## src/rtl/frame_serializer.sv

```systemverilog
// Transmit-side serializer for the inter-layer 3D test link: sync header, payload MSB first, optional parity.
// Optional even-parity trailer is enabled with FRAME_SERIALIZER_PARITY_EN.
module frame_serializer #(
  parameter int unsigned       DATA_W    = 32,
  parameter int unsigned       SYNC_W    = 8,
  parameter logic [SYNC_W-1:0] SYNC_WORD = 8'hA5,
  parameter logic              IDLE_LVL  = 1'b0
) (
  input  logic              clk,
  input  logic              rst,
  input  logic              in_valid,
  input  logic [DATA_W-1:0] in_data,
  output logic              in_ready,
  output logic              data_out,
  output logic              tx_active,
  output logic              frame_done
);

  localparam int unsigned MAX_W = (SYNC_W > DATA_W) ? SYNC_W : DATA_W;
  localparam int unsigned CNT_W = $clog2(MAX_W);

  typedef enum logic [1:0] {IDLE, SYNC, DATA, PAR} state_t;

  state_t             state;
  logic [CNT_W-1:0]   cnt;
  logic [DATA_W-1:0]  shreg;
  logic [SYNC_W-1:0]  sync_sh;
`ifdef FRAME_SERIALIZER_PARITY_EN
  logic               par_bit;
`endif

  logic take;
  assign take = in_valid && in_ready;

  // state names the field whose bit is on data_out during the current cycle
  always_ff @(posedge clk or posedge rst) begin
    if (rst) begin
      state      <= IDLE;
      cnt        <= '0;
      shreg      <= '0;
      sync_sh    <= '0;
      data_out   <= IDLE_LVL;
      tx_active  <= 1'b0;
      frame_done <= 1'b0;
      in_ready   <= 1'b1;
`ifdef FRAME_SERIALIZER_PARITY_EN
      par_bit    <= 1'b0;
`endif
    end else begin
      frame_done <= 1'b0;
      if (take) begin
        // accepted in IDLE or on the last bit: next cycle carries the sync MSB
        state     <= SYNC;
        cnt       <= '0;
        shreg     <= in_data;
        sync_sh   <= SYNC_WORD << 1;
        data_out  <= SYNC_WORD[SYNC_W-1];
        tx_active <= 1'b1;
        in_ready  <= 1'b0;
`ifdef FRAME_SERIALIZER_PARITY_EN
        par_bit   <= ^in_data;
`endif
      end else begin
        case (state)
          IDLE: begin
            data_out  <= IDLE_LVL;
            tx_active <= 1'b0;
            in_ready  <= 1'b1;
          end
          SYNC: begin
            if (cnt == CNT_W'(SYNC_W - 1)) begin
              state    <= DATA;
              cnt      <= '0;
              data_out <= shreg[DATA_W-1];
              shreg    <= shreg << 1;
            end else begin
              cnt      <= cnt + 1'b1;
              data_out <= sync_sh[SYNC_W-1];
              sync_sh  <= sync_sh << 1;
            end
          end
          DATA: begin
            if (cnt == CNT_W'(DATA_W - 1)) begin
`ifdef FRAME_SERIALIZER_PARITY_EN
              state      <= PAR;
              cnt        <= '0;
              data_out   <= par_bit;
              frame_done <= 1'b1;
              in_ready   <= 1'b1;
`else
              state      <= IDLE;
              cnt        <= '0;
              data_out   <= IDLE_LVL;
              tx_active  <= 1'b0;
              in_ready   <= 1'b1;
`endif
            end else begin
              cnt      <= cnt + 1'b1;
              data_out <= shreg[DATA_W-1];
              shreg    <= shreg << 1;
`ifndef FRAME_SERIALIZER_PARITY_EN
              if (cnt == CNT_W'(DATA_W - 2)) begin
                frame_done <= 1'b1;
                in_ready   <= 1'b1;
              end
`endif
            end
          end
          default: begin
            // parity cycle ended without a new word
            state     <= IDLE;
            cnt       <= '0;
            data_out  <= IDLE_LVL;
            tx_active <= 1'b0;
            in_ready  <= 1'b1;
          end
        endcase
      end
    end
  end

endmodule

```

## config.mk

```make
export PLATFORM = asap7
export DESIGN_NAME = frame_serializer
export DESIGN_NICKNAME = d
export VERILOG_FILES = /design/src/rtl/frame_serializer.sv
export SDC_FILE = /design/constraint.sdc
export NUM_CORES = 1
export LEC_CHECK = 0
export BUFFER_PORTS_ARGS = -buffer_cell BUFx2_ASAP7_75t_R
export CAP_MARGIN = 10
export CORE_UTILIZATION = 40
export CORNER = TC
export CTS_CLUSTER_SIZE = 14
export DETAILED_ROUTE_END_ITERATION = 10
export SLEW_MARGIN = 20
export SYNTH_ARGS = -nofsm -noshare
export SYNTH_HDL_FRONTEND = slang
export SYNTH_SLANG_ARGS = --single-unit
```

## constraint.sdc

```tcl
# times in ps, capacitances in fF
create_clock -name clk -period 570 [get_ports clk]
set_input_delay 57 -clock clk [delete_from_list [all_inputs] [get_ports clk]]
set_output_delay 57 -clock clk [all_outputs]
set_load 2 [all_outputs]
```

---- Word-level counts from Yosys, hierarchy flattened ----
Index checks and enable logic that the tools add are counted.
storage, ports and cells
  flip-flop bits (word level) ............. 51
  bits in latches ......................... 0
  RAM bits ................................ 0
  bits in read-only memories .............. 0
  input bits .............................. 35
  output and inout port bits .............. 4
  memories kept ........................... 0
operators by class
  add/sub/neg operators ................... 1
  multipliers ............................. 0
  div/mod/pow operators ................... 0
  order comparisons ....................... 0
  eq/ne operators ......................... 12
  shifts and indexed selects .............. 0
  multiplexer cells ....................... 30
  bitwise gates (word level) .............. 0
  reductions and logical operators ........ 9
operator list
  kind                                                             number
  32-bit two-way mux                                               3
  32-bit case mux with 2 select lines                              1
  8-bit two-way mux                                                3
  5-bit two-way mux                                                3
  5-bit case mux with 3 select lines                               1
  1-bit two-way mux                                                12
  5-bit == test, second input constant                             2
  3-bit inequality test, second input constant                     3
  2-bit two-way mux                                                3
  2-bit inequality test, second input constant                     3
  1-bit case mux with 2 select lines                               3
  2-bit case mux with 3 select lines                               1
  2-bit AND reduction                                              3
  3-bit AND reduction                                              2
  5-bit by 1-bit adder with 5-bit output, second input constant    1
  5-bit by 3-bit == test with 1-bit output, second input constant  1
  4-bit inequality test, second input constant                     1
  3-bit nonzero test                                               1
  2-bit by 1-bit == test with 1-bit output, second input constant  1
  2-bit == test, second input constant                             1
  2-bit zero test                                                  1
  2-bit nonzero test                                               1
  1-bit logical AND                                                1

---- Logic depth before layout (Yosys ltp) ----
Gate-level depths: netlist (run 1).
  word-level depth ........................ 5
  mapped depth ............................ 7
  gate-level depth less buffers ........... 6

---- Least setup slack after synthesis (run 1) ----
No wires, ideal clock.
  path type ............................... register to register
  start ................................... reg cnt[2]
  end ..................................... reg shreg[16]
  library setup time ...................... 18.8 ps
  arrival ................................. 271.1 ps
  data required time ...................... 551.2 ps
  path slack .............................. 280.1 ps
  stages on the path, launching flop included .. 6
  path buffers ............................ 1
  period minus slack after synthesis ...... 289.9 ps
  path through ............................ DFFASRHQNx1 > OR5x1 > AND3x2 > AOI211x1 > BUFx3 > OA21x2
on the way
  longest elaborated chain between the ends .. 3
RTL lines
  item                                                                       line    RTL
  start: declaration                                                         25      logic [CNT_W-1:0] cnt;
  start signal: assignment                                                   77      cnt <= cnt + 1'b1;
  start signal: assignment                                                   98      cnt <= cnt + 1'b1;
  5-bit == test or 5-bit by 3-bit == test with 1-bit output (tied branches)  83, 71
  3-bit inequality test (no line)                                            n/a
  3-bit AND reduction (no line) *                                            n/a
  end signal: assignment                                                     55      shreg <= in_data;
  end signal: assignment                                                     75      shreg <= shreg << 1;
  end signal: assignment                                                     100     shreg <= shreg << 1;
  end: declaration                                                           26      logic [DATA_W-1:0] shreg;
Every way passes the cells marked *; elsewhere a longest branch is shown, timed or not.
A chain may end at the register's enable or synchronous reset.

---- Worst setup path in the final report (run 1) ----
  start ................................... reg in_ready
  end ..................................... reg shreg[16]
on the way
  longest elaborated chain between the ends .. 3
RTL lines
  item                                                                   line  RTL
  start: declaration                                                     13    output logic in_ready,
  start signal: assignment                                               45    in_ready <= 1'b1;
  start signal: assignment                                               59    in_ready <= 1'b0;
  start signal: assignment                                               68    in_ready <= 1'b1;
  1-bit logical AND *                                                    33    assign take = in_valid && in_ready;
  3-bit inequality test (no line) or 3-bit nonzero test (tied branches)  n/a
  3-bit AND reduction (no line)                                          n/a
Marked as above.

==> results.json, run 1 <==
{
  "dp_hpwl_um": 442,
  "worst-endpoint-required_ps": 609,
  "grt_pass1_wl_um": 1060,
  "die_area_sq_um": 138,
  "tightest_slew_ps": 193,
  "slew_headroom_pct": 39.6,
  "peakVddDrop_v": 0.00255,
  "cts.sinks": 50,
  "grt_max_degree": 64,
  "setup_tns_ps": 0,
  "crit_family": "simple AND/OR/NAND/NOR gates",
  "setup_violations": 0,
  "core_sq_um": 91.9,
  "synth_warnings": 1,
  "power.density_mw_per_mm2": 11300,
  "p_int_w": 0.000310,
  "wl_um": 644,
  "cts_max_path_buffers": 2,
  "placementRows": 35,
  "nNetsFinal": 374,
  "start_util_pct": 41.4,
  "place_congestion": 0.504,
  "track_usage_pct": 5.96,
  "crit_buf_inv": 2,
  "critPathMaxFanout": 63,
  "switchingPower_w": 0.000194,
  "dr.pass1.iters": 4,
  "rsz0062_at_grt": "no",
  "timing.fmax_ghz": 2.71,
  "die_x_um": 11.8,
  "slowest_delay_ps": 72,
  "gr-total-overflow": 0,
  "drive_gt1_share_pct": 27.9,
  "maxSlewViolCount": 0,
  "drv_cap": 0,
  "hp-class": "input pin to flop",
  "period_needed_ps": 369,
  "leakage_nw": 26.1,
  "combPwrFrac_pct": 47.9,
  "vias": 2474,
  "io_buffers": 38,
  "run_status": "completed",
  "clockRootBuffer": "BUFx2",
  "grt_pass1_vias": 2291,
  "antenna_cells": 0,
  "io-pin-count": 39,
  "syn2layout_area_growth_pct": 16.7,
  "wl_per_cell_um": 1.57,
  "crit_path_end_kind": "flop",
  "post-cts-setup-buffer-count": 0,
  "synth-seq-cells": 50,
  "clkPwrFrac_pct": 9.0,
  "clkSlewWorstSetupHoldPaths_ps": 47,
  "power_switching_share_pct": 38.5,
  "synth_cell_types": 29,
  "seq_area_frac_synth_pct": 49.8,
  "crit_chain": "INVx1 -> AND2x2 -> AOI211x1 -> BUFx3 -> NAND2x1 -> OA21x2",
  "netlist_area_sq_um": 38.1,
  "syn_inst": 258,
  "fin_skew_ps": 7.59,
  "synthArstFlopShare_pct": 100,
  "cts_tree": "done",
  "synth_ff_type": "DFFASRHQNx1",
  "slowest_stage": "BUFx3",
  "critPathArrivalTime_ps": 408,
  "drc": 0,
  "routed_via_density": 6.03,
  "post-route-period-util_pct": 64.7,
  "syn_avg_cell_area_sq_um": 0.148,
  "cts_buffers": 5,
  "clk_latency_ps": 58,
  "critical_path_class": "flop to flop",
  "power_w": 0.000504,
  "die_h_um": 11.8,
  "final_cell_mix": "DFFASRHQNx1 (50), TIEHIx1 (50), BUFx2 (45)",
  "finalHoldViolations": 0,
  "ant_nets": 0,
  "htreeDepth": 2,
  "cp-start-kind": "flop",
  "pwr-share-seq_pct": 43.0,
  "drtIter0Drc": 127
}
worst register-to-register path, stage delays in order, from the launching register on:
cell	delay, ps
DFFASRHQNx1	72
INVx1	27
AND2x2	71
AOI211x1	27
BUFx3	72
NAND2x1	55
OA21x2	27
metal layers:
layer	global-route usage, %	up-vias	wire (um)
M4	2.10	24	48
M3	10.5	102	286
M2	14.8	1373	280
M1	-	975	-
M7	0	-	0
M6	0	0	0
M5	2.21	0	28
cells by family (layout without fill, tap and decap cells):
kind of cell             after synthesis  after routing  synth area share [%]
AND/OR/NAND/NOR                       88             88                  20.6
AO/OA/AOI/OAI                         84             84                  22.6
flip-flops                            50             50                  49.8
buffers and inverters                 32             65                  5.74
XOR/XNOR                               2              2                 0.843
adder cells (fa/ha/maj)                1              1                 0.345
other                                  1             50                 0.115
registers in the layout (all words and copies together), names as in the netlist:
register,flops
sync_sh,7
data_out,1
frame_done,1
in_ready,1
shreg,32
cnt,5
tx_active,1
state,2
power by group through the flow:
stage	Combinational (W)	Clock (W)	Sequential (W)
finish	0.000242	0.0000455	0.000217
global route	0.000256	0.0000497	0.000220
CTS	0.000243	0.0000469	0.000217
detailed placement	0.000242	0	0.000221
global placement	0.000240	0	0.000221
floorplan	0.000238	0	0.000210
area by class of cell:
type                       instances  area [sq um]
inverter                          15         0.671
tap                               70          2.04
fill                             513          47.4
multi-input combinational        175          16.9
sequential                        50          19.0
timing repair buffer              42          3.11
clock buffer                       6         0.437
tie                               50          2.19
clock inverter                     2         0.160
synthesized netlist by cell type, drive strengths merged, types with 3 or more instances:
master / count / area (sq um)
AND2: 6 / 0.525
NOR2: 33 / 2.89
AO21: 37 / 3.24
AND3: 5 / 0.452
AND4: 3 / 0.306
NAND2: 33 / 2.89
OAI21: 3 / 0.350
OAI22: 4 / 0.583
BUF: 17 / 1.53
INV: 15 / 0.656
DFFASRHQN: 50 / 19.0
OA21: 31 / 3.16
worst paths after layout:
path | slack [ps] | cells past startpoint | endpoint | from
setup / recovery | 201 | 6 | shreg[16]$_DFFE_PP0P_ | in_ready$_DFFE_PP1P_
hold / removal | 17 | 2 | shreg[0]$_DFFE_PP0P_ | in_data[0]
setup reg to reg | 201 | 6 | shreg[16]$_DFFE_PP0P_ | in_ready$_DFFE_PP1P_
hold reg to reg | 54 | 1 | sync_sh[6]$_DFFE_PP0P_ | sync_sh[5]$_DFFE_PP0P_
max in group asynchronous | 420 | 4 | in_ready$_DFFE_PP1P_ | rst
min in group asynchronous | 19 | 3 | shreg[29]$_DFFE_PP0P_ | rst
stage by stage:
step / utilization, % / cells / setup WS, ps / cell area (sq um) / hold WS [ps]
floorplan: - / 307 / 280 / 40.2 / 55.8
global placement: 47.7 / 401 / 216 / 43.8 / 58.0
detailed placement: 47.7 / 401 / 213 / 43.8 / 58.6
CTS: 48.3 / 409 / 205 / 44.4 / 1.26
global route: 48.4 / 410 / 180 / 44.4 / 10.7
finish: 48.4 / 410 / 201 / 44.4 / 16.6
what timing repair did:
action | 4_1_cts | 5_1_grt
resized for setup | 0 | 0
hold buffers | 0 | 1
hold endpoints to repair | 0 | 3
setup endpoints to repair | 0 | 0
(Power assumes the default switching activity.)
==> inputs of run 2 (changes only) <==
ABC_AREA = 1   (was not set)
clock period = 379 ps   (was 570 ps; I/O delays follow)
==> run 2 against run 1 <==
  * Cell area rose by 25%
  * Core utilization fell by 1.8 points
  * Via count rose by 18%
  * Critical path depth rose by 1
==> results.json, run 2 <==
{
  "grt_pass1_vias": 2885,
  "setup_violations": 0,
  "drive_gt1_share_pct": 21.4,
  "synth_most_common_cell": "DFFASRHQNx1",
  "gr-total-overflow": 0,
  "grt_max_degree": 67,
  "synth_fa_ha_area_share_pct": 0,
  "core_sq_um": 120,
  "final_cell_mix": "DFFASRHQNx1 (50), TIEHIx1 (50), INVx1 (42)",
  "syn2layout_area_growth_pct": 12.0,
  "leakage_nw": 32.4,
  "cts.sinks": 50,
  "ys_top_cells_by_count": "DFFASRHQNx1 (50), INVx1 (43), OAI21x1 (39), NAND2x1 (37), AOI21x1 (34)",
  "die_x_um": 13.1,
  "die_h_um": 13.1,
  "switchingPower_w": 0.000498,
  "p_int_w": 0.000510,
  "track_usage_pct": 5.75,
  "io-pin-count": 39,
  "timing.hold.ws_ps": 14.3,
  "io_buffers": 38,
  "routed_via_density": 5.89,
  "slew_headroom_pct": 45.9,
  "largest-register": "shreg",
  "slowest_stage": "DFFASRHQNx1",
  "wl_um": 775,
  "power.density_mw_per_mm2": 18100,
  "endpoint": "shreg[29]$_DFFE_PP0P_",
  "cp_common_cell": "NOR2x2",
  "drv_cap": 0,
  "die_area_sq_um": 173,
  "synth_cell_types": 29,
  "regToRegEndpoint": "shreg[29]$_DFFE_PP0P_",
  "setup_tns_ps": 0,
  "maxSlewViolCount": 0,
  "pwr-share-seq_pct": 32.4,
  "cp-start-kind": "flop",
  "synthArstFlopShare_pct": 100,
  "synth_compound_area_share_pct": 21.1,
  "finalHoldViolations": 0,
  "multiInputGateArea_sq_um": 25.4,
  "startpoint": "cnt[0]$_DFFE_PP0P_",
  "antenna_cells": 0,
  "dp_cells": 486,
  "wl_m2_um": 328,
  "grt.busiest_layer": "M2",
  "critical_path_class": "flop to flop",
  "netlist.area_leader.share_pct": 38.1,
  "synth-xor-area-share_pct": 0.645,
  "use_m3_pct": 11.2,
  "crit_cells": 7,
  "cts_tree": "done",
  "syn_inst": 333,
  "register_area_sq_um": 19.0,
  "rsz0062_at_grt": "no",
  "dr.pass1.iters": 2,
  "netlist_area_sq_um": 49.7,
  "post-route-period-util_pct": 83.9,
  "cts_buffers": 5,
  "seq_area_frac_synth_pct": 38.1,
  "placementRows": 40,
  "fin_skew_ps": 3.49,
  "largestRegisters": "shreg x32, sync_sh x7, cnt x5",
  "synth_comb_area_leader": "simple AND/OR/NAND/NOR gates",
  "synth-seq-cells": 50,
  "crit_family": "simple AND/OR/NAND/NOR gates",
  "drc": 0,
  "synth_ff_type": "DFFASRHQNx1",
  "peakVddDrop_v": 0.00886,
  "fin_util_pct": 46.5,
  "cts_max_path_buffers": 2,
  "slowest_delay_ps": 84,
  "m3_length_um": 370,
  "r2r_cells": 7,
  "power_switching_share_pct": 49.4,
  "post-cts-setup-buffer-count": 0,
  "combPwrFrac_pct": 59.7,
  "place_congestion": 0.520,
  "crit_path_end_kind": "flop",
  "wl_m4_um": 52,
  "largest_register_ffs": 32,
  "ant_nets": 0,
  "critPathMaxFanout": 17,
  "tightest_slew_ps": 173,
  "drtIter0Drc": 33,
  "synth_area_leaders": "DFFASRHQNx1 (38%), NOR3x1 (10%), OAI21x1 (9.2%)",
  "grt_pass1_wl_um": 1330,
  "vias": 2918,
  "crit_buf_inv": 1,
  "hp-class": "input pin to flop",
  "m4_usage_pct": 1.67,
  "fin_cells": 495,
  "clockRootBuffer": "BUFx4",
  "start_util_pct": 41.6,
  "rrSetupSlack_ps": 61,
  "nNetsFinal": 451,
  "fillers": 635,
  "timing.rr.start": "cnt[0]$_DFFE_PP0P_",
  "syn_avg_cell_area_sq_um": 0.149,
  "clkPwrFrac_pct": 7.9,
  "timing.fmax_ghz": 3.14,
  "htreeDepth": 2,
  "yosys.area_share.simple_pct": 29.3,
  "clkSlewWorstSetupHoldPaths_ps": 26,
  "wl_per_cell_um": 1.57,
  "yosysTopAreaCell": "DFFASRHQNx1",
  "crit_chain": "NOR2x2 -> NAND2x1 -> OAI21x1 -> NAND2x2 -> BUFx3 -> AOI21x1 -> NOR2x2",
  "synth_warnings": 1,
  "m2_usage_pct": 13.6,
  "critPathArrivalTime_ps": 358,
  "clk_latency_ps": 58,
  "run_status": "completed",
  "worst-endpoint-required_ps": 419,
  "dp_hpwl_um": 538,
  "period_needed_ps": 318
}
## run 2: power by group through the flow
stage	combinational (W)	clock (W)	sequential, W
2_1_floorplan	0.000616	0	0.000325
3_3_place_gp	0.000602	0	0.000331
3_5_place_dp	0.000605	0	0.000332
4_1_cts	0.000607	0.0000815	0.000327
5_1_grt	0.000636	0.0000858	0.000332
6_report	0.000602	0.0000796	0.000326
## run 2: cell families after synthesis
kind of cell | count (synthesis)
buffers and inverters | 68
AND/OR/NAND/NOR | 123
XOR/XNOR | 2
AO/OA/AOI/OAI | 89
flip-flops | 50
other | 1
## run 2: worst min path at each step
stage | from | to | slack, ps | depth (start not counted)
after floorplan | in_data[0] | shreg[0]$_DFFE_PP0P_ | 45 | 2
after global placement | rst | shreg[13]$_DFFE_PP0P_ | 50 | 2
after detailed placement | rst | shreg[13]$_DFFE_PP0P_ | 50 | 2
after CTS | rst | shreg[13]$_DFFE_PP0P_ | 0.09 | 3
after global routing | in_data[0] | shreg[0]$_DFFE_PP0P_ | 13 | 4
final | in_data[0] | shreg[0]$_DFFE_PP0P_ | 14 | 4
## run 2: what timing repair did
action	CTS	global route
resized for setup	0	0
hold buffers	2	1
setup endpoints to repair	0	0
hold endpoints to repair	11	5
## run 2: through the flow
step	power, W	setup WS, ps	area [sq um]
finish	0.00101	61.0	55.7
global route	0.00105	49.7	55.7
CTS	0.00102	61.5	55.6
detailed placement	0.000937	61.7	54.7
global placement	0.000933	67.4	54.7
floorplan	0.000941	117	51.8
## run 2: cell type report
class / count / area share, %
flip-flops and latches: 50 / 34.1
inverters: 46 / 3.77
multi-input cells: 214 / 45.7
tie cells: 50 / 3.93
well taps: 80 / 4.19
clock buffers: 6 / 1.23
repair buffers: 49 / 7.15
## run 2: metal layers
metal	vias to the layer above	share of wire, %
M7	-	0
M6	0	0
M5	0	3.0
M4	23	6.7
M3	123	48
M2	1592	42
M1	1180	-
## run 2: worst reg2reg max path, stage delays in order (launching register included)
cell and delay, ps:
DFFASRHQNx1 84, NOR2x2 30, NAND2x1 29, OAI21x1 23, NAND2x2 54, BUFx3 49
AOI21x1 18, NOR2x2 14
